This run uses the ASAP7 PDK with modified .lib files. The gates' delay, capacitance and power values were changed, so the results differ from those of the original ASAP7. The other PDK files (.lef, .gds, wire RC) are unchanged.

`config.mk`:
```
export PLATFORM = asap7
export DESIGN_NAME = mxint8_negate_seq
export DESIGN_NICKNAME = d
export VERILOG_FILES = /design/src/rtl/mxint8_negate_seq.sv
export SDC_FILE = /design/constraint.sdc
export NUM_CORES = 1
export LEC_CHECK = 0
export BC_NLDM_LIB_FILES = /design/modified/asap7sc7p5t_AO_RVT_FF_nldm_211120.lib /design/modified/asap7sc7p5t_INVBUF_RVT_FF_nldm_220122.lib /design/modified/asap7sc7p5t_OA_RVT_FF_nldm_211120.lib /design/modified/asap7sc7p5t_SIMPLE_RVT_FF_nldm_211120.lib /design/modified/asap7sc7p5t_SEQ_RVT_FF_nldm_220123.lib
export BUFFER_PORTS_ARGS = -buffer_cell BUFx2_ASAP7_75t_R
export CORE_ASPECT_RATIO = 1.5
export CORE_UTILIZATION = 35
export CORNER = BC
export DETAILED_ROUTE_END_ITERATION = 6
export HOLD_SLACK_MARGIN = 2.0
export PLACE_DENSITY_LB_ADDON = 0.12
export SYNTH_ARGS = -nofsm -noshare
export SYNTH_HDL_FRONTEND = slang
export SYNTH_SLANG_ARGS = --single-unit
```
`constraint.sdc`:
```
# times in ps, capacitances in fF
create_clock -name clk -period 755 [get_ports clk]
set_input_delay 75.5 -clock clk [delete_from_list [all_inputs] [get_ports clk]]
set_output_delay 75.5 -clock clk [all_outputs]
set_load 0.5 [all_outputs]
```
`src/rtl/mxint8_negate_seq.sv`:
```
// MXINT8 block negation, LANES elements per cycle over NBEATS cycles.
// Ready/valid handshake on both sides; one block is in flight at a time.
module mxint8_negate_seq #(
  parameter int unsigned BLOCK_SIZE = 32,
  parameter int unsigned LANES      = 4
) (
  input  logic                          clk,
  input  logic                          rst_n,
  input  logic                          in_valid,
  output logic                          in_ready,
  input  logic [7:0]                    in_scale,
  input  logic [BLOCK_SIZE*8-1:0]       in_elements,
  output logic                          out_valid,
  input  logic                          out_ready,
  output logic [7:0]                    out_scale,
  output logic [BLOCK_SIZE*8-1:0]       out_elements,
  output logic [$clog2(BLOCK_SIZE):0]   out_zero_num,
  output logic                          out_is_nan,
  output logic                          out_sat,
  output logic                          busy
);

  localparam int unsigned NBEATS    = BLOCK_SIZE / LANES;
  localparam int unsigned ZW        = $clog2(BLOCK_SIZE) + 1;
  localparam int unsigned BW        = (NBEATS > 1) ? $clog2(NBEATS) : 1;
  localparam int unsigned IW        = (BLOCK_SIZE > 1) ? $clog2(BLOCK_SIZE) : 1;
  localparam logic [7:0]  NAN_SCALE = 8'hFF;
  localparam logic [7:0]  MIN_VAL   = 8'h80;
  localparam logic [7:0]  MAX_VAL   = 8'h7F;

  typedef enum logic [1:0] {
    IDLE,
    PROC,
    DONE
  } state_t;

  state_t                     state_q, state_d;
  logic [BW-1:0]              beat_q, beat_d;
  logic [7:0]                 scale_q, scale_d;
  logic [BLOCK_SIZE-1:0][7:0] elem_q, elem_d;
  logic [ZW-1:0]              zero_q, zero_d;
  logic                       sat_q, sat_d;

  logic                       is_nan;
  logic [IW-1:0]              idx;
  logic [7:0]                 x;
  logic [7:0]                 r;
  logic [ZW-1:0]              beat_zeros;
  logic                       beat_sat;

  assign is_nan       = (scale_q == NAN_SCALE);
  assign in_ready     = (state_q == IDLE);
  assign busy         = (state_q != IDLE);
  assign out_valid    = (state_q == DONE);
  assign out_scale    = scale_q;
  assign out_elements = elem_q;
  assign out_zero_num = zero_q;
  assign out_is_nan   = is_nan;
  assign out_sat      = sat_q;

  // Next-state logic: accept in IDLE, negate one beat per PROC cycle in place, hold in DONE.
  // The latched input buffer doubles as the result buffer; each beat overwrites its own lanes.
  always_comb begin
    state_d    = state_q;
    beat_d     = beat_q;
    scale_d    = scale_q;
    elem_d     = elem_q;
    zero_d     = zero_q;
    sat_d      = sat_q;
    beat_zeros = '0;
    beat_sat   = 1'b0;
    idx        = '0;
    x          = '0;
    r          = '0;
    unique case (state_q)
      IDLE: begin
        if (in_valid) begin
          scale_d = in_scale;
          elem_d  = in_elements;
          beat_d  = '0;
          zero_d  = '0;
          sat_d   = 1'b0;
          state_d = PROC;
        end
      end
      PROC: begin
        for (int unsigned l = 0; l < LANES; l++) begin
          idx = IW'(32'(beat_q) * LANES + l);
          x   = elem_q[idx];
          if (is_nan) begin
            r = '0;
          end else if (x == MIN_VAL) begin
            r        = MAX_VAL;
            beat_sat = 1'b1;
          end else begin
            r = ~x + 8'd1;
          end
          elem_d[idx] = r;
          if (r == '0) begin
            beat_zeros = beat_zeros + ZW'(1);
          end
        end
        zero_d = zero_q + beat_zeros;
        sat_d  = sat_q | beat_sat;
        beat_d = beat_q + BW'(1);
        if (beat_q == BW'(NBEATS - 1)) begin
          state_d = DONE;
        end
      end
      DONE: begin
        if (out_ready) begin
          state_d = IDLE;
        end
      end
      default: state_d = IDLE;
    endcase
  end

  // State and datapath registers; asynchronous reset clears everything.
  always_ff @(posedge clk or negedge rst_n) begin
    if (!rst_n) begin
      state_q <= IDLE;
      beat_q  <= '0;
      scale_q <= '0;
      elem_q  <= '0;
      zero_q  <= '0;
      sat_q   <= 1'b0;
    end else begin
      state_q <= state_d;
      beat_q  <= beat_d;
      scale_q <= scale_d;
      elem_q  <= elem_d;
      zero_q  <= zero_d;
      sat_q   <= sat_d;
    end
  end

endmodule
```
`asap7_excerpts/config.mk`:
```
# Some lines of asap7/config.mk
# A value set with ?= is a default, which the design's own settings replace.
export DONT_USE_CELLS          = *x1p*_ASAP7* *xp*_ASAP7*
export DONT_USE_CELLS          += SDF* ICG*
export MIN_ROUTING_LAYER       ?= M2
export MIN_CLK_ROUTING_LAYER   ?= M4
export MAX_ROUTING_LAYER       ?= M7
```
`asap7_excerpts/tech.lef`:
```
# Some lines of asap7/lef/asap7_tech_1x_201209.lef
LAYER M2
  TYPE ROUTING ;
  DIRECTION HORIZONTAL ;
  WIDTH 0.018 ;
  PITCH 0.045 0.036 ;
END M2
LAYER M3
  TYPE ROUTING ;
  DIRECTION VERTICAL ;
  PITCH 0.036 ;
  WIDTH 0.018 ;
END M3
LAYER M4
  TYPE ROUTING ;
  DIRECTION HORIZONTAL ;
  PITCH 0.048 ;
  WIDTH 0.024 ;
END M4
LAYER M5
  TYPE ROUTING ;
  DIRECTION VERTICAL ;
  PITCH 0.048 ;
  WIDTH 0.024 ;
END M5
LAYER M6
  TYPE ROUTING ;
  DIRECTION HORIZONTAL ;
  PITCH 0.064 ;
  WIDTH 0.032 ;
END M6
LAYER M7
  TYPE ROUTING ;
  DIRECTION VERTICAL ;
  PITCH 0.064 ;
  WIDTH 0.032 ;
  TYPE ROUTING ;
  DIRECTION VERTICAL ;
END M7
# Some lines of asap7/lef/asap7sc7p5t_28_R_1x_220121a.lef
SITE asap7sc7p5t
  CLASS CORE ;
  SIZE 0.054 BY 0.270 ;
END asap7sc7p5t
```
`asap7_excerpts/setRC.tcl`:
```
# Some lines of asap7/setRC.tcl
# Resistance in kohm and capacitance in fF, per um of wire. Final timing uses extracted values instead.
set_layer_rc -layer M2 -resistance 4.62311E-02 -capacitance 1.84542E-01
set_layer_rc -layer M3 -resistance 3.63251E-02 -capacitance 1.53955E-01
set_layer_rc -layer M4 -resistance 2.03083E-02 -capacitance 1.89434E-01
set_layer_rc -layer M5 -resistance 1.93005E-02 -capacitance 1.71593E-01
set_layer_rc -layer M6 -resistance 1.18619E-02 -capacitance 1.76146E-01
set_layer_rc -layer M7 -resistance 1.25311E-02 -capacitance 1.47030E-01
set_wire_rc -signal -resistance 3.23151E-02 -capacitance 1.73323E-01
set_wire_rc -clock -resistance 5.13971E-02 -capacitance 1.44549E-01
```
`asap7_excerpts/modified/cells.lib`:
```
/* modified .lib: these are not the original PDK's values */
/* Excerpt of the modified library that the flow read. It holds, for a selection of cell families,
   the type with the most instances after synthesis. It also covers part of the worst setup path
   after layout. Delay tables are given for some arcs of that path, cut to the rows and columns near
   its slews and loads. Where several tables fit an arc's edges, the slowest sets its delay; tables
   that set no delay on this path are left out. The other tables are samples, cut to their first
   index points. All files have the units and conditions of the first. Other cells, attributes and
   tables are omitted. */
/* /design/modified/asap7sc7p5t_AO_RVT_FF_nldm_211120.lib (modified) */
library (asap7sc7p5t_AO_RVT_FF_nldm_211120) {
  delay_model : table_lookup;
  capacitive_load_unit (1,ff);
  leakage_power_unit : "1pW";
  time_unit : "1ps";
  voltage_unit : "1V";
  input_threshold_pct_fall : 50;
  input_threshold_pct_rise : 50;
  nom_voltage : 0.77;
  output_threshold_pct_fall : 50;
  output_threshold_pct_rise : 50;
  slew_lower_threshold_pct_fall : 10;
  slew_lower_threshold_pct_rise : 10;
  slew_upper_threshold_pct_fall : 90;
  slew_upper_threshold_pct_rise : 90;
  lu_table_template (delay_template_7x7_x1) {
    variable_1 : input_net_transition;
    variable_2 : total_output_net_capacitance;
  }
  power_lut_template (power_template_7x7_x1) {
    variable_1 : input_transition_time;
    variable_2 : total_output_net_capacitance;
  }
  cell (AO21x1_ASAP7_75t_R) {
    area : 0.08748;
    leakage_power () {
      value : 36.9068;
    }
    pin (Y) {
      direction : output;
      function : "(A1 * A2) + (B)";
      internal_power () {
        related_pin : "B";
        when : "(!A1 * !A2)";
        rise_power (power_template_7x7_x1) {
          index_1 ("5, 10");
          index_2 ("0.72, 1.44");
          values ( \
            "0.151967, 0.159116", \
            "0.14467, 0.150553" \
          );
        }
      }
    }
    pin (A1) {
      direction : input;
      capacitance : 0.837011;
    }
    pin (A2) {
      direction : input;
      capacitance : 0.856134;
    }
    pin (B) {
      direction : input;
      capacitance : 0.856525;
    }
  }
  cell (AO222x2_ASAP7_75t_R) {
    area : 0.17496;
    pin (Y) {
      direction : output;
      function : "(A1 * A2) + (B1 * B2) + (C1 * C2)";
      timing () {
        related_pin : "C2";
        timing_sense : positive_unate;
        timing_type : combinational;
        when : "(A1 * !A2 * B1 * !B2 * C1)";
        cell_fall (delay_template_7x7_x1) {
          index_1 ("10, 20, 40");
          index_2 ("2.88, 5.76");
          values ( \
            "35.7619, 41.0921", \
            "38.6292, 43.971", \
            "45.1117, 50.4159" \
          );
        }
      }
    }
    pin (A1) {
      direction : input;
      capacitance : 0.826212;
    }
    pin (A2) {
      direction : input;
      capacitance : 0.780131;
    }
    pin (B1) {
      direction : input;
      capacitance : 0.821034;
    }
    pin (B2) {
      direction : input;
      capacitance : 0.758377;
    }
    pin (C1) {
      direction : input;
      capacitance : 0.88069;
    }
    pin (C2) {
      direction : input;
      capacitance : 0.822627;
    }
  }
}
/* /design/modified/asap7sc7p5t_INVBUF_RVT_FF_nldm_220122.lib (modified) */
library (asap7sc7p5t_INVBUF_RVT_FF_nldm_211120) {
  lu_table_template (delay_template_7x7_x1) {
    variable_1 : input_net_transition;
    variable_2 : total_output_net_capacitance;
  }
  cell (BUFx2_ASAP7_75t_R) {
    area : 0.0729;
    leakage_power () {
      value : 60.885;
    }
    pin (Y) {
      direction : output;
      function : "A";
    }
    pin (A) {
      direction : input;
      capacitance : 0.663598;
    }
  }
  cell (BUFx6f_ASAP7_75t_R) {
    area : 0.1458;
    pin (Y) {
      direction : output;
      function : "A";
      timing () {
        related_pin : "A";
        timing_sense : positive_unate;
        timing_type : combinational;
        cell_fall (delay_template_7x7_x1) {
          index_1 ("20, 40, 80, 160");
          index_2 ("23.04, 46.08");
          values ( \
            "25.9008, 35.2619", \
            "30.6838, 40.0776", \
            "37.4817, 46.9101", \
            "46.9178, 56.4128" \
          );
        }
      }
    }
    pin (A) {
      direction : input;
      capacitance : 1.53313;
    }
  }
  cell (INVx1_ASAP7_75t_R) {
    area : 0.04374;
    leakage_power () {
      value : 20.8744;
    }
    pin (Y) {
      direction : output;
      function : "!A";
      timing () {
        related_pin : "A";
        timing_sense : negative_unate;
        timing_type : combinational;
        cell_rise (delay_template_7x7_x1) {
          index_1 ("40, 80");
          index_2 ("2.88, 5.76, 11.52");
          values ( \
            "25.7288, 36.7303, 55.0568", \
            "34.6332, 49.444, 71.6322" \
          );
        }
      }
    }
    pin (A) {
      direction : input;
      capacitance : 0.916179;
    }
  }
}
/* /design/modified/asap7sc7p5t_OA_RVT_FF_nldm_211120.lib (modified) */
library (asap7sc7p5t_OA_RVT_FF_nldm_211120) {
  lu_table_template (delay_template_7x7_x1) {
    variable_1 : input_net_transition;
    variable_2 : total_output_net_capacitance;
  }
  cell (OA21x2_ASAP7_75t_R) {
    area : 0.10206;
    leakage_power () {
      value : 50.909;
    }
    pin (Y) {
      direction : output;
      function : "(A1 * B) + (A2 * B)";
      timing () {
        related_pin : "B";
        timing_sense : positive_unate;
        timing_type : combinational;
        when : "(A1 * !A2)";
        cell_rise (delay_template_7x7_x1) {
          index_1 ("10, 20, 40");
          index_2 ("1.44, 2.88, 5.76");
          values ( \
            "20.9092, 24.0194, 29.3617", \
            "23.0966, 26.2023, 31.549", \
            "26.4899, 29.6766, 35.1029" \
          );
        }
      }
    }
    pin (A1) {
      direction : input;
      capacitance : 0.704927;
    }
    pin (A2) {
      direction : input;
      capacitance : 0.739279;
    }
    pin (B) {
      direction : input;
      capacitance : 0.725406;
    }
  }
}
/* /design/modified/asap7sc7p5t_SIMPLE_RVT_FF_nldm_211120.lib (modified) */
library (asap7sc7p5t_SIMPLE_RVT_FF_nldm_250407) {
  lu_table_template (delay_template_7x7) {
    variable_1 : input_net_transition;
    variable_2 : total_output_net_capacitance;
  }
  power_lut_template (power_template_7x7) {
    variable_1 : input_transition_time;
    variable_2 : total_output_net_capacitance;
  }
  cell (AND2x2_ASAP7_75t_R) {
    area : 0.08748;
    cell_leakage_power : 31.0724;
    leakage_power () {
      value : 31.0724;
    }
    pin (Y) {
      direction : output;
      function : "(A * B)";
    }
    pin (A) {
      direction : input;
      capacitance : 0.616424;
    }
    pin (B) {
      direction : input;
      capacitance : 0.628942;
    }
  }
  cell (AND4x1_ASAP7_75t_R) {
    area : 0.10206;
    pin (Y) {
      direction : output;
      function : "(A * B * C * D)";
      timing () {
        related_pin : "A";
        timing_sense : positive_unate;
        timing_type : combinational;
        cell_rise (delay_template_7x7) {
          index_1 ("5, 10, 20");
          index_2 ("2.88, 5.76");
          values ( \
            "35.8624, 47.1143", \
            "37.3956, 48.6526", \
            "40.8307, 52.0988" \
          );
        }
      }
    }
    pin (A) {
      direction : input;
      capacitance : 0.716773;
    }
    pin (B) {
      direction : input;
      capacitance : 0.669106;
    }
    pin (C) {
      direction : input;
      capacitance : 0.667201;
    }
    pin (D) {
      direction : input;
      capacitance : 0.686761;
    }
  }
  cell (FAx1_ASAP7_75t_R) {
    area : 0.20412;
    cell_leakage_power : 97.4381;
    leakage_power () {
      value : 97.4381;
    }
    pin (CON) {
      direction : output;
      function : "(!A * !B) + (!A * !CI) + (!B * !CI)";
    }
    pin (SN) {
      direction : output;
      function : "(A * B * !CI) + (A * !B * CI) + (!A * B * CI) + (!A * !B * !CI)";
      timing () {
        related_pin : "A";
        timing_sense : non_unate;
        timing_type : combinational;
        cell_fall (delay_template_7x7) {
          index_1 ("10, 20, 40");
          index_2 ("1.44, 2.88");
          values ( \
            "37.3191, 55.275", \
            "39.719, 57.7367", \
            "43.9708, 62.355" \
          );
        }
      }
    }
    pin (A) {
      direction : input;
      capacitance : 2.63583;
    }
    pin (B) {
      direction : input;
      capacitance : 2.89215;
    }
    pin (CI) {
      direction : input;
      capacitance : 2.13016;
    }
  }
  cell (NAND2x1_ASAP7_75t_R) {
    area : 0.08748;
    cell_leakage_power : 49.6555;
    leakage_power () {
      value : 49.6555;
    }
    pin (Y) {
      direction : output;
      function : "(!A) + (!B)";
      timing () {
        related_pin : "A";
        timing_sense : negative_unate;
        timing_type : combinational;
        cell_rise (delay_template_7x7) {
          index_1 ("5, 10, 20");
          index_2 ("0.72, 1.44, 2.88");
          values ( \
            "7.75494, 9.7572, 13.6493", \
            "9.39398, 11.4082, 15.3268", \
            "12.2943, 14.6909, 18.764" \
          );
        }
      }
      internal_power () {
        related_pin : "B";
        rise_power (power_template_7x7) {
          index_1 ("5, 10, 20");
          index_2 ("0.72, 1.44, 2.88");
          values ( \
            "0.375538, 0.410585, 0.442652", \
            "0.342513, 0.37292, 0.408287", \
            "0.330838, 0.349028, 0.373432" \
          );
        }
      }
    }
    pin (A) {
      direction : input;
      capacitance : 1.01424;
    }
    pin (B) {
      direction : input;
      capacitance : 1.01572;
    }
  }
  cell (NOR2x1_ASAP7_75t_R) {
    area : 0.08748;
    cell_leakage_power : 16.973;
    leakage_power () {
      value : 16.973;
    }
    pin (Y) {
      direction : output;
      function : "(!A * !B)";
      timing () {
        related_pin : "B";
        timing_sense : negative_unate;
        timing_type : combinational;
        cell_rise (delay_template_7x7) {
          index_1 ("20, 40, 80");
          index_2 ("0.72, 1.44, 2.88");
          values ( \
            "9.20994, 12.0215, 16.5321", \
            "11.6023, 15.2569, 21.1465", \
            "14.7378, 19.5226, 27.2978" \
          );
        }
      }
    }
    pin (A) {
      direction : input;
      capacitance : 0.980496;
    }
    pin (B) {
      direction : input;
      capacitance : 0.993771;
    }
  }
  cell (OR3x1_ASAP7_75t_R) {
    area : 0.08748;
    cell_leakage_power : 53.1489;
    leakage_power () {
      value : 53.1489;
    }
    pin (Y) {
      direction : output;
      function : "(A) + (B) + (C)";
      timing () {
        related_pin : "C";
        timing_sense : positive_unate;
        timing_type : combinational;
        cell_fall (delay_template_7x7) {
          index_1 ("10, 20, 40");
          index_2 ("1.44, 2.88");
          values ( \
            "29.6942, 35.1447", \
            "31.8586, 37.3116", \
            "35.2319, 40.8424" \
          );
        }
      }
    }
    pin (A) {
      direction : input;
      capacitance : 0.640621;
    }
    pin (B) {
      direction : input;
      capacitance : 0.600923;
    }
    pin (C) {
      direction : input;
      capacitance : 0.633343;
    }
  }
  cell (TIEHIx1_ASAP7_75t_R) {
    area : 0.04374;
    cell_leakage_power : 0.432423;
    leakage_power () {
      value : 0.432423;
    }
    pin (H) {
      direction : output;
      function : "1";
    }
  }
  cell (XNOR2x2_ASAP7_75t_R) {
    area : 0.16038;
    cell_leakage_power : 83.3571;
    leakage_power () {
      value : 83.3571;
    }
    pin (Y) {
      direction : output;
      function : "(A * B) + (!A * !B)";
      timing () {
        related_pin : "A";
        timing_sense : negative_unate;
        timing_type : combinational;
        when : "!B";
        cell_fall (delay_template_7x7) {
          index_1 ("20, 40, 80");
          index_2 ("1.44, 2.88, 5.76");
          values ( \
            "35.8564, 39.1145, 44.508", \
            "39.9727, 43.2313, 48.6148", \
            "45.6251, 48.8768, 54.2765" \
          );
        }
      }
    }
    pin (A) {
      direction : input;
      capacitance : 1.22293;
    }
    pin (B) {
      direction : input;
      capacitance : 1.1462;
    }
  }
}
/* /design/modified/asap7sc7p5t_SEQ_RVT_FF_nldm_220123.lib (modified) */
library (asap7sc7p5t_SEQ_RVT_FF_nldm_220123) {
  lu_table_template (delay_template_7x7) {
    variable_1 : input_net_transition;
    variable_2 : total_output_net_capacitance;
  }
  power_lut_template (passive_power_template_7x1) {
    variable_1 : input_transition_time;
  }
  cell (DFFASRHQNx1_ASAP7_75t_R) {
    area : 0.37908;
    leakage_power () {
      value : 120.123;
    }
    pin (QN) {
      direction : output;
      function : "IQN";
      timing () {
        related_pin : "CLK";
        timing_sense : non_unate;
        timing_type : rising_edge;
        cell_fall (delay_template_7x7) {
          index_1 ("5, 10, 20");
          index_2 ("2.88, 5.76, 11.52, 23.04");
          values ( \
            "61.2511, 73.8708, 94.2227, 130.553", \
            "63.2658, 75.8816, 96.2327, 132.531", \
            "66.9398, 79.5563, 99.9039, 136.195" \
          );
        }
      }
    }
    pin (CLK) {
      direction : input;
      capacitance : 0.493089;
      internal_power () {
        when : "(!D * !RESETN * !SETN * !QN)";
        rise_power (passive_power_template_7x1) {
          index_1 ("5, 10");
          values ( \
            "0.44823, 0.441744" \
          );
        }
      }
    }
    pin (D) {
      direction : input;
      capacitance : 0.61096;
    }
    pin (RESETN) {
      direction : input;
      capacitance : 0.786851;
    }
    pin (SETN) {
      direction : input;
      capacitance : 1.14117;
    }
    ff (IQN,IQNN) {
      clear : "!SETN";
      clocked_on : "CLK";
      next_state : "!D";
      preset : "!RESETN";
    }
  }
}
```
The following results are with the modified .lib, not the original.
Word level (Yosys, flattened, before mapping)
Cells that the tools add are included.

word-level totals
  output and inout bits = 275
  flip-flop bits (word level) = 276
  logic and storage cells = 148
  input port bits = 268

cells by class
  multiplexer cells = 61
  add/sub/neg operators = 12
  order comparisons = 8
  reduce and logical (&&, ||, !) cells = 14
  bitwise gates (word level) = 5
  eq/ne operators = 11

operators with widths
  kind                                                               count
  bitwise mux 256 bit                                                4
  case mux 256 bit (2 select lines)                                  1
  2-to-1 mux 256 bit                                                 1
  2-to-1 mux 8 bit                                                   20
  binary-select mux 8 bit (select 5 bit)                             3
  demux 8 bit (select 5 bit)                                         3
  2-to-1 mux 6 bit                                                   8
  == test 8 bit, second input constant                               5
  adder 8 x 1 -> 8 bit, second input constant                        4
  logical NOT 8 bit                                                  4
  inverter 8 bit                                                     4
  binary-select mux 8 bit (select 3 bit)                             1
  demux 8 bit (select 3 bit)                                         1
  < comparator 5 x 6 -> 1 bit, second input constant                 4
  greater-or-equal comparator 5 x 1 -> 1 bit, second input constant  4
  adder 6 x 1 -> 6 bit, second input constant                        3
  case mux 6 bit (2 select lines)                                    1
  2-to-1 mux 1 bit                                                   11
  adder 5 x 2 -> 5 bit, second input constant                        2
  adder 6 bit                                                        1
  2-to-1 mux 2 bit                                                   3
  case mux 2 bit (3 select lines)                                    1
  case mux 3 bit (2 select lines)                                    1
  adder 5 x 1 -> 5 bit, second input constant                        1
  other kinds (14)                                                   20

Depth between registers and ports, before layout
  depth in word-level cells = 21
  mapped depth = 23

Least setup slack after synthesis
Ideal clock, no wire load.

  kind = register to register
  start point = register beat_q[0]
  end point = register zero_q[2], in the netlist out_zero_num[2]
  slack = 79.7 ps
  arrival time = 655.8 ps
  stages on the path, launching flop included = 21
  required time = 735.5 ps
  buffers on the path = 3
  path through = DFFASRHQNx1 -> BUFx12f -> BUFx6f -> OA211x2 -> OR3x1 -> AO222x2 -> OR3x2 -> OR3x1 -> OA211x2 -> BUFx6f -> NOR2x1 -> AND4x1 -> AND4x2 -> FAx1 -> INVx1 -> XNOR2x2 -> OR2x2 -> FAx1 -> XNOR2x2 -> OAI21x1 -> OA21x2

between the ends
  cells in the longest elaborated chain, start to end = 21
  elaborated cells between the ends (all ways) = 52

RTL lines
  what                                    RTL line  RTL
  start: declaration                      38        logic [BW-1:0] beat_q, beat_d;
  start signal: assignment                130       beat_q <= beat_d;
  binary-select mux 8 bit (select 3 bit)  89        x = elem_q[idx];
  2-to-1 mux 8 bit (implied by the code)  89
  inverter 8 bit                          96        r = ~x + 8'd1;
  adder 8 x 1 -> 8 bit                    96
  2-to-1 mux 8 bit                        92        end else if (x == MIN_VAL) begin
  2-to-1 mux 8 bit                        90        if (is_nan) begin
  2-to-1 mux 8 bit                        75        unique case (state_q)
  logical NOT 8 bit                       99        if (r == '0) begin
  (+5 left out)                           --
  adder 6 x 1 -> 6 bit                    100       beat_zeros = beat_zeros + ZW'(1);
  2-to-1 mux 6 bit                        99
  2-to-1 mux 6 bit                        75
  adder 6 x 1 -> 6 bit                    100
  2-to-1 mux 6 bit *                      99
  2-to-1 mux 6 bit *                      75
  adder 6 bit *                           103       zero_d = zero_q + beat_zeros;
  case mux 6 bit (2 select lines) *       75
  end signal: assignment                  133       zero_q <= zero_d;
  end: declaration                        41        logic [ZW-1:0] zero_q, zero_d;

Every way passes the cells marked *; elsewhere a longest branch is shown, timed or not. The select of a mux whose other input is x is not followed.
A chain may end at the register's enable or synchronous reset.

Final worst setup path
Same ends and word-level chain as after synthesis.

Use of the excerpt's cells after synthesis
instances and area
  library cell                   count  area (um^2)
  AO21x1                         312    27.294
  INVx1                          309    13.516
  DFFASRHQNx1                    276    104.626
  NAND2x1                        259    22.657
  OA21x2                         171    17.452
  BUFx2                          140    10.206
  NOR2x1                         60     5.249
  OR3x1                          53     4.636
  AND2x2                         49     4.287
  XNOR2x2                        10     1.604
  AND4x1                         8      0.816
  BUFx6f                         6      0.875
  AO222x2                        3      0.525
  FAx1                           2      0.408
  TIEHIx1                        1      0.044
  types not in the excerpt (25)  390    50.082
  all cells                      2,049  264.277

Slew, load and delay along the final worst setup path
Extracted parasitics: loads include the wires, and delays are computed at the effective capacitance, not at the whole load.

launch
  kind = register to register
  clock arrival at the launching flip-flop = 70.3 ps

arcs
  library cell  timing arc  edge in and out  input wire delay (ps)  slew at the input (ps)  output load (fF)  cell delay (ps)
  DFFASRHQNx1   CLK->QN     rise->fall       0.0                    18.5                    7.60              85.1
  BUFx6f        A->Y        fall->fall       0.7                    67.1                    38.19             31.7
  OA211x2       C->Y        fall->fall       26.0                   88.3                    0.67              62.5
  OR3x1         C->Y        fall->fall       0.0                    13.9                    1.61              31.2
  AO222x2       C2->Y       fall->fall       0.1                    18.4                    5.39              42.2
  OR4x1         D->Y        fall->fall       1.3                    24.4                    3.05              46.4
  NOR2x1        B->Y        fall->rise       0.3                    28.4                    2.43              16.8
  NOR3x1        C->Y        rise->fall       0.2                    22.5                    10.16             36.4
  NOR2x1        B->Y        fall->rise       0.7                    79.7                    0.78              15.1
  AND4x1        C->Y        rise->rise       0.1                    20.2                    0.83              32.0
  AND4x1        A->Y        rise->rise       0.1                    14.6                    3.26              40.2
  FAx1          A->SN       rise->fall       0.6                    35.9                    2.08              50.9
  INVx1         A->Y        fall->rise       0.3                    45.5                    5.02              35.3
  XNOR2x2       A->Y        rise->fall       0.3                    48.5                    4.34              46.9
  OR2x2         B->Y        fall->fall       0.4                    21.6                    2.20              28.6
  FAx1          CI->CON     fall->rise       0.1                    13.8                    1.31              19.3
  XNOR2x2       A->Y        rise->fall       0.1                    37.0                    2.40              41.4
  OAI21x1       A2->Y       fall->rise       0.3                    14.7                    0.82              12.1
  OA21x2        B->Y        rise->rise       0.1                    35.5                    0.69              24.1

at the end point
  arrival time = 800.2 ps
  required time = 806.6 ps
  slack = 6.5 ps

The following results are with the modified .lib, not the original.
==> results_dict.tcl <==
set metrics [dict create \
    rrSetupSlack_ps 6 \
    critPathKind "reg2reg" \
    detail-route-antenna-nets 0 \
    cts_buffers 15 \
    hold_violations 0 \
    wl_m4_mm 1.19 \
    drc 0 \
    endpoint_kind "register" \
    net-switching-power_mw 2.64 \
    pwr-share-comb_pct 66.3 \
    ys_warn_count 1 \
    tns_ps 0 \
    core_um2 750 \
    min_period_over_period_pct 99.1 \
    finalWorstSetupSlack_ps 6.48 \
    p_clk_share_pct 7.5 \
    cts_tree "built" \
    crit_path_cell_trace "BUFx6f, OA211x2, OR3x1, AO222x2, OR4x1, NOR2x1, NOR3x1, NOR2x1, AND4x1, AND4x1, FAx1, INVx1, XNOR2x2, OR2x2, FAx1, XNOR2x2, OAI21x1, OA21x2" \
    path_delay_family "simple AND/OR/NAND/NOR gates" \
    diodes 0 \
    grt_usage_pct 13.7 \
    worstReg2RegStart "beat_q[0]" \
    finalSetupViolCount 0 \
    grt_pass1_vias 20900 \
    final_common_cell "BUFx2" \
    routed_wl_mm 10.3 \
    p_sw_share_pct 42.0 \
    globalplace.congestion 0.588 \
    wl_m2_mm 3.66 \
    max_freq_mhz 1340 \
    final_util_pct 42.7 \
    grt_start_max_net_pins 115 \
    die_y_um 35.7 \
    p_seq_share_pct 26.2 \
    peakVddDrop_uv 4960 \
    m3WireLength_mm 5.17 \
    maxSlewViolCount 0 \
    p_per_area_nw_per_um2 19700 \
    hpwl_mm 7.71 \
    rsz0062_at_grt "no" \
    syn2layout_area_growth_pct 21.1 \
    via_per_inst 7.85 \
    fp.dieArea_um2 871 \
    crit_fanout 41 \
    dieWidth_um 24.4 \
    power_leakage_nw 93.8 \
    cp.arrival_ps 800 \
    synth_area_um2 264 \
    drt_iter0_drc 517 \
    yosysUniqueCellTypes 40 \
    p_total_mw 6.29 \
    layout_common_cells "BUFx2, AO21x1, INVx1, DFFASRHQNx1, TIEHIx1" \
    cts.repair.resized 0 \
    setup.worst_path.start_class "register" \
    placement_rows 124 \
    reg2regPathDepth 18 \
    p_int_mw 3.65 \
    place_ws_ps 34.8 \
    ys_seq_area_share_pct 39.6 \
    cts_buffer_depth 3 \
    cap_violations 0 \
    synth-seq-cells 276 \
    numClockSinks 276 \
    relSlewSlack_pct 15.2 \
    wire_per_inst_um 3.41 \
    gr-total-overflow 0 \
    r2r-end "out_zero_num[2]" \
    status "completed" \
    synth.avg_cell_area_um2 0.129 \
    portBuffers 542 \
    nets 3031 \
    critPathRequiredTime_ps 807 \
    first_pass_iters 4 \
    grt_pass1_wl_mm 14.2 \
    start_util_pct 35.2 \
    worstPathBufferInverterCount 2 \
    insertion_delay_ps 72 \
    cpMaxStageDelayCell "DFFASRHQNx1" \
    critPathMaxStageDelay_ps 85 \
    tightest_slew_ps 271 \
    hold_class "in2async" \
    ios 543 \
    async_reset_ff_share_pct 100 \
    fin_skew_ps 9.07 \
    synth-main-ff-cell "DFFASRHQNx1" \
    cts-root-buf "BUFx8" \
    hold_ws_ps 16.8 \
    period_needed_ps 749 \
    clk_pin_slew_ps 19 \
    drive_gt1_share_pct 35.4 \
    cts-htree-levels 1 \
    syn-instance-count 2049 \
    route.vias.total 23700 \
]
## metrics by stage
| step | cells | instance area, um2 |
|---|---|---|
| 2_1_floorplan | 2324 | 276 |
| 3_3_place_gp | 2987 | 314 |
| 3_5_place_dp | 2987 | 314 |
| 4_1_cts | 3012 | 319 |
| 5_1_grt | 3017 | 320 |
| 6_report | 3017 | 320 |
## worst reg2reg max path, delay by kind of cell (launching register included)
family                     cells  stage delay, ps
adders and majority gates      2              71
AOI/OAI and AO/OA              4             167
DFF                            1              85
buffers and inverters          2              68
xor gates and xnor gates       2              89
and+or+nand+nor                8             250
## cell usage after synthesis (2+ instances only)
cell,instances,area [um2]
XNOR2x2,10,1.60
AO221x1,33,4.81
AND2x2,49,4.29
BUFx3,14,1.22
AND3x1,9,0.787
AOI211x1,2,0.350
DFFASRHQNx1,276,105
OA211x2,96,11.2
FAx1,2,0.408
OR3x1,53,4.64
NOR2x1,60,5.25
OR2x2,19,1.66
AO32x1,2,0.233
AND4x1,8,0.816
OA21x2,171,17.5
NOR3x1,2,0.321
AO222x2,3,0.525
BUFx2,140,10.2
AOI21x1,34,3.97
BUFx6f,6,0.875
AND4x2,2,0.233
OR4x1,5,0.510
AO21x1,312,27.3
NAND3x1,2,0.321
XOR2x2,4,0.642
INVx1,309,13.5
BUFx12f,2,0.525
BUFx4f,5,0.583
OR3x2,2,0.204
AOI221x1,2,0.408
NAND2x1,259,22.7
AOI22x1,133,19.4
OA22x2,7,1.02
OAI21x1,10,1.17
## worst max path at each step
stage                          from               to  slack (ps)  depth (start not counted)
after floorplan           beat_q[0]  out_zero_num[2]          80                         20
after global placement    beat_q[1]  out_zero_num[2]          37                         19
after detailed placement  beat_q[1]  out_zero_num[2]          35                         19
after CTS                 beat_q[1]  out_zero_num[2]          32                         19
after global routing      beat_q[1]  out_zero_num[2]         0.6                         19
final                     beat_q[0]  out_zero_num[2]           6                         18
## flip-flops by register name (all words and copies together), names as in the netlist
signal / count
out_sat: 1
out_elements: 256
out_scale: 8
state_q: 2
beat_q: 3
out_zero_num: 6
## layer usage
layer | vias to the layer above | GRT usage [%]
M1 | 8050 | -
M2 | 13400 | 30.5
M3 | 1981 | 29.3
M4 | 250 | 4.39
M5 | 2 | 2.34
M6 | 0 | 0
M7 | - | 0
## cells by family (layout without fill, tap and decap cells)
kind of cell    Yosys count  after routing  share of synthesized area (%)
compound gates          807            807                           33.3
buf+inv                 478            923                           10.2
simple gates            471            471                           15.8
flops                   276            276                           39.6
xor+xnor                 14             14                          0.850
fa+ha+maj                 2              2                          0.154
other cells               1            276                         0.0166
## layout make-up
cell class	count	area (um2)
multi-input combinational	1294	133
sequential	276	105
tap	248	7.23
timing repair buffer	587	44.4
inverter	311	13.6
clock buffer	18	4.81
clock inverter	7	0.481
fill	4050	430
tie	276	12.1
## power by group through the flow
stage               sequential (mW)  clock [mW]  combinational (mW)
floorplan                      1.62           0                3.19
global placement               1.67           0                4.11
detailed placement             1.67           0                4.12
CTS                            1.65       0.473                4.13
global route                   1.66       0.488                4.30
finish                         1.65       0.471                4.17
## what timing repair did
item,4_1_cts,5_1_grt
hold buffers,0,2
endpoints found under the hold margin,0,3
setup endpoints to repair,0,1
setup buffers,0,1
(Power assumes the default switching activity.)
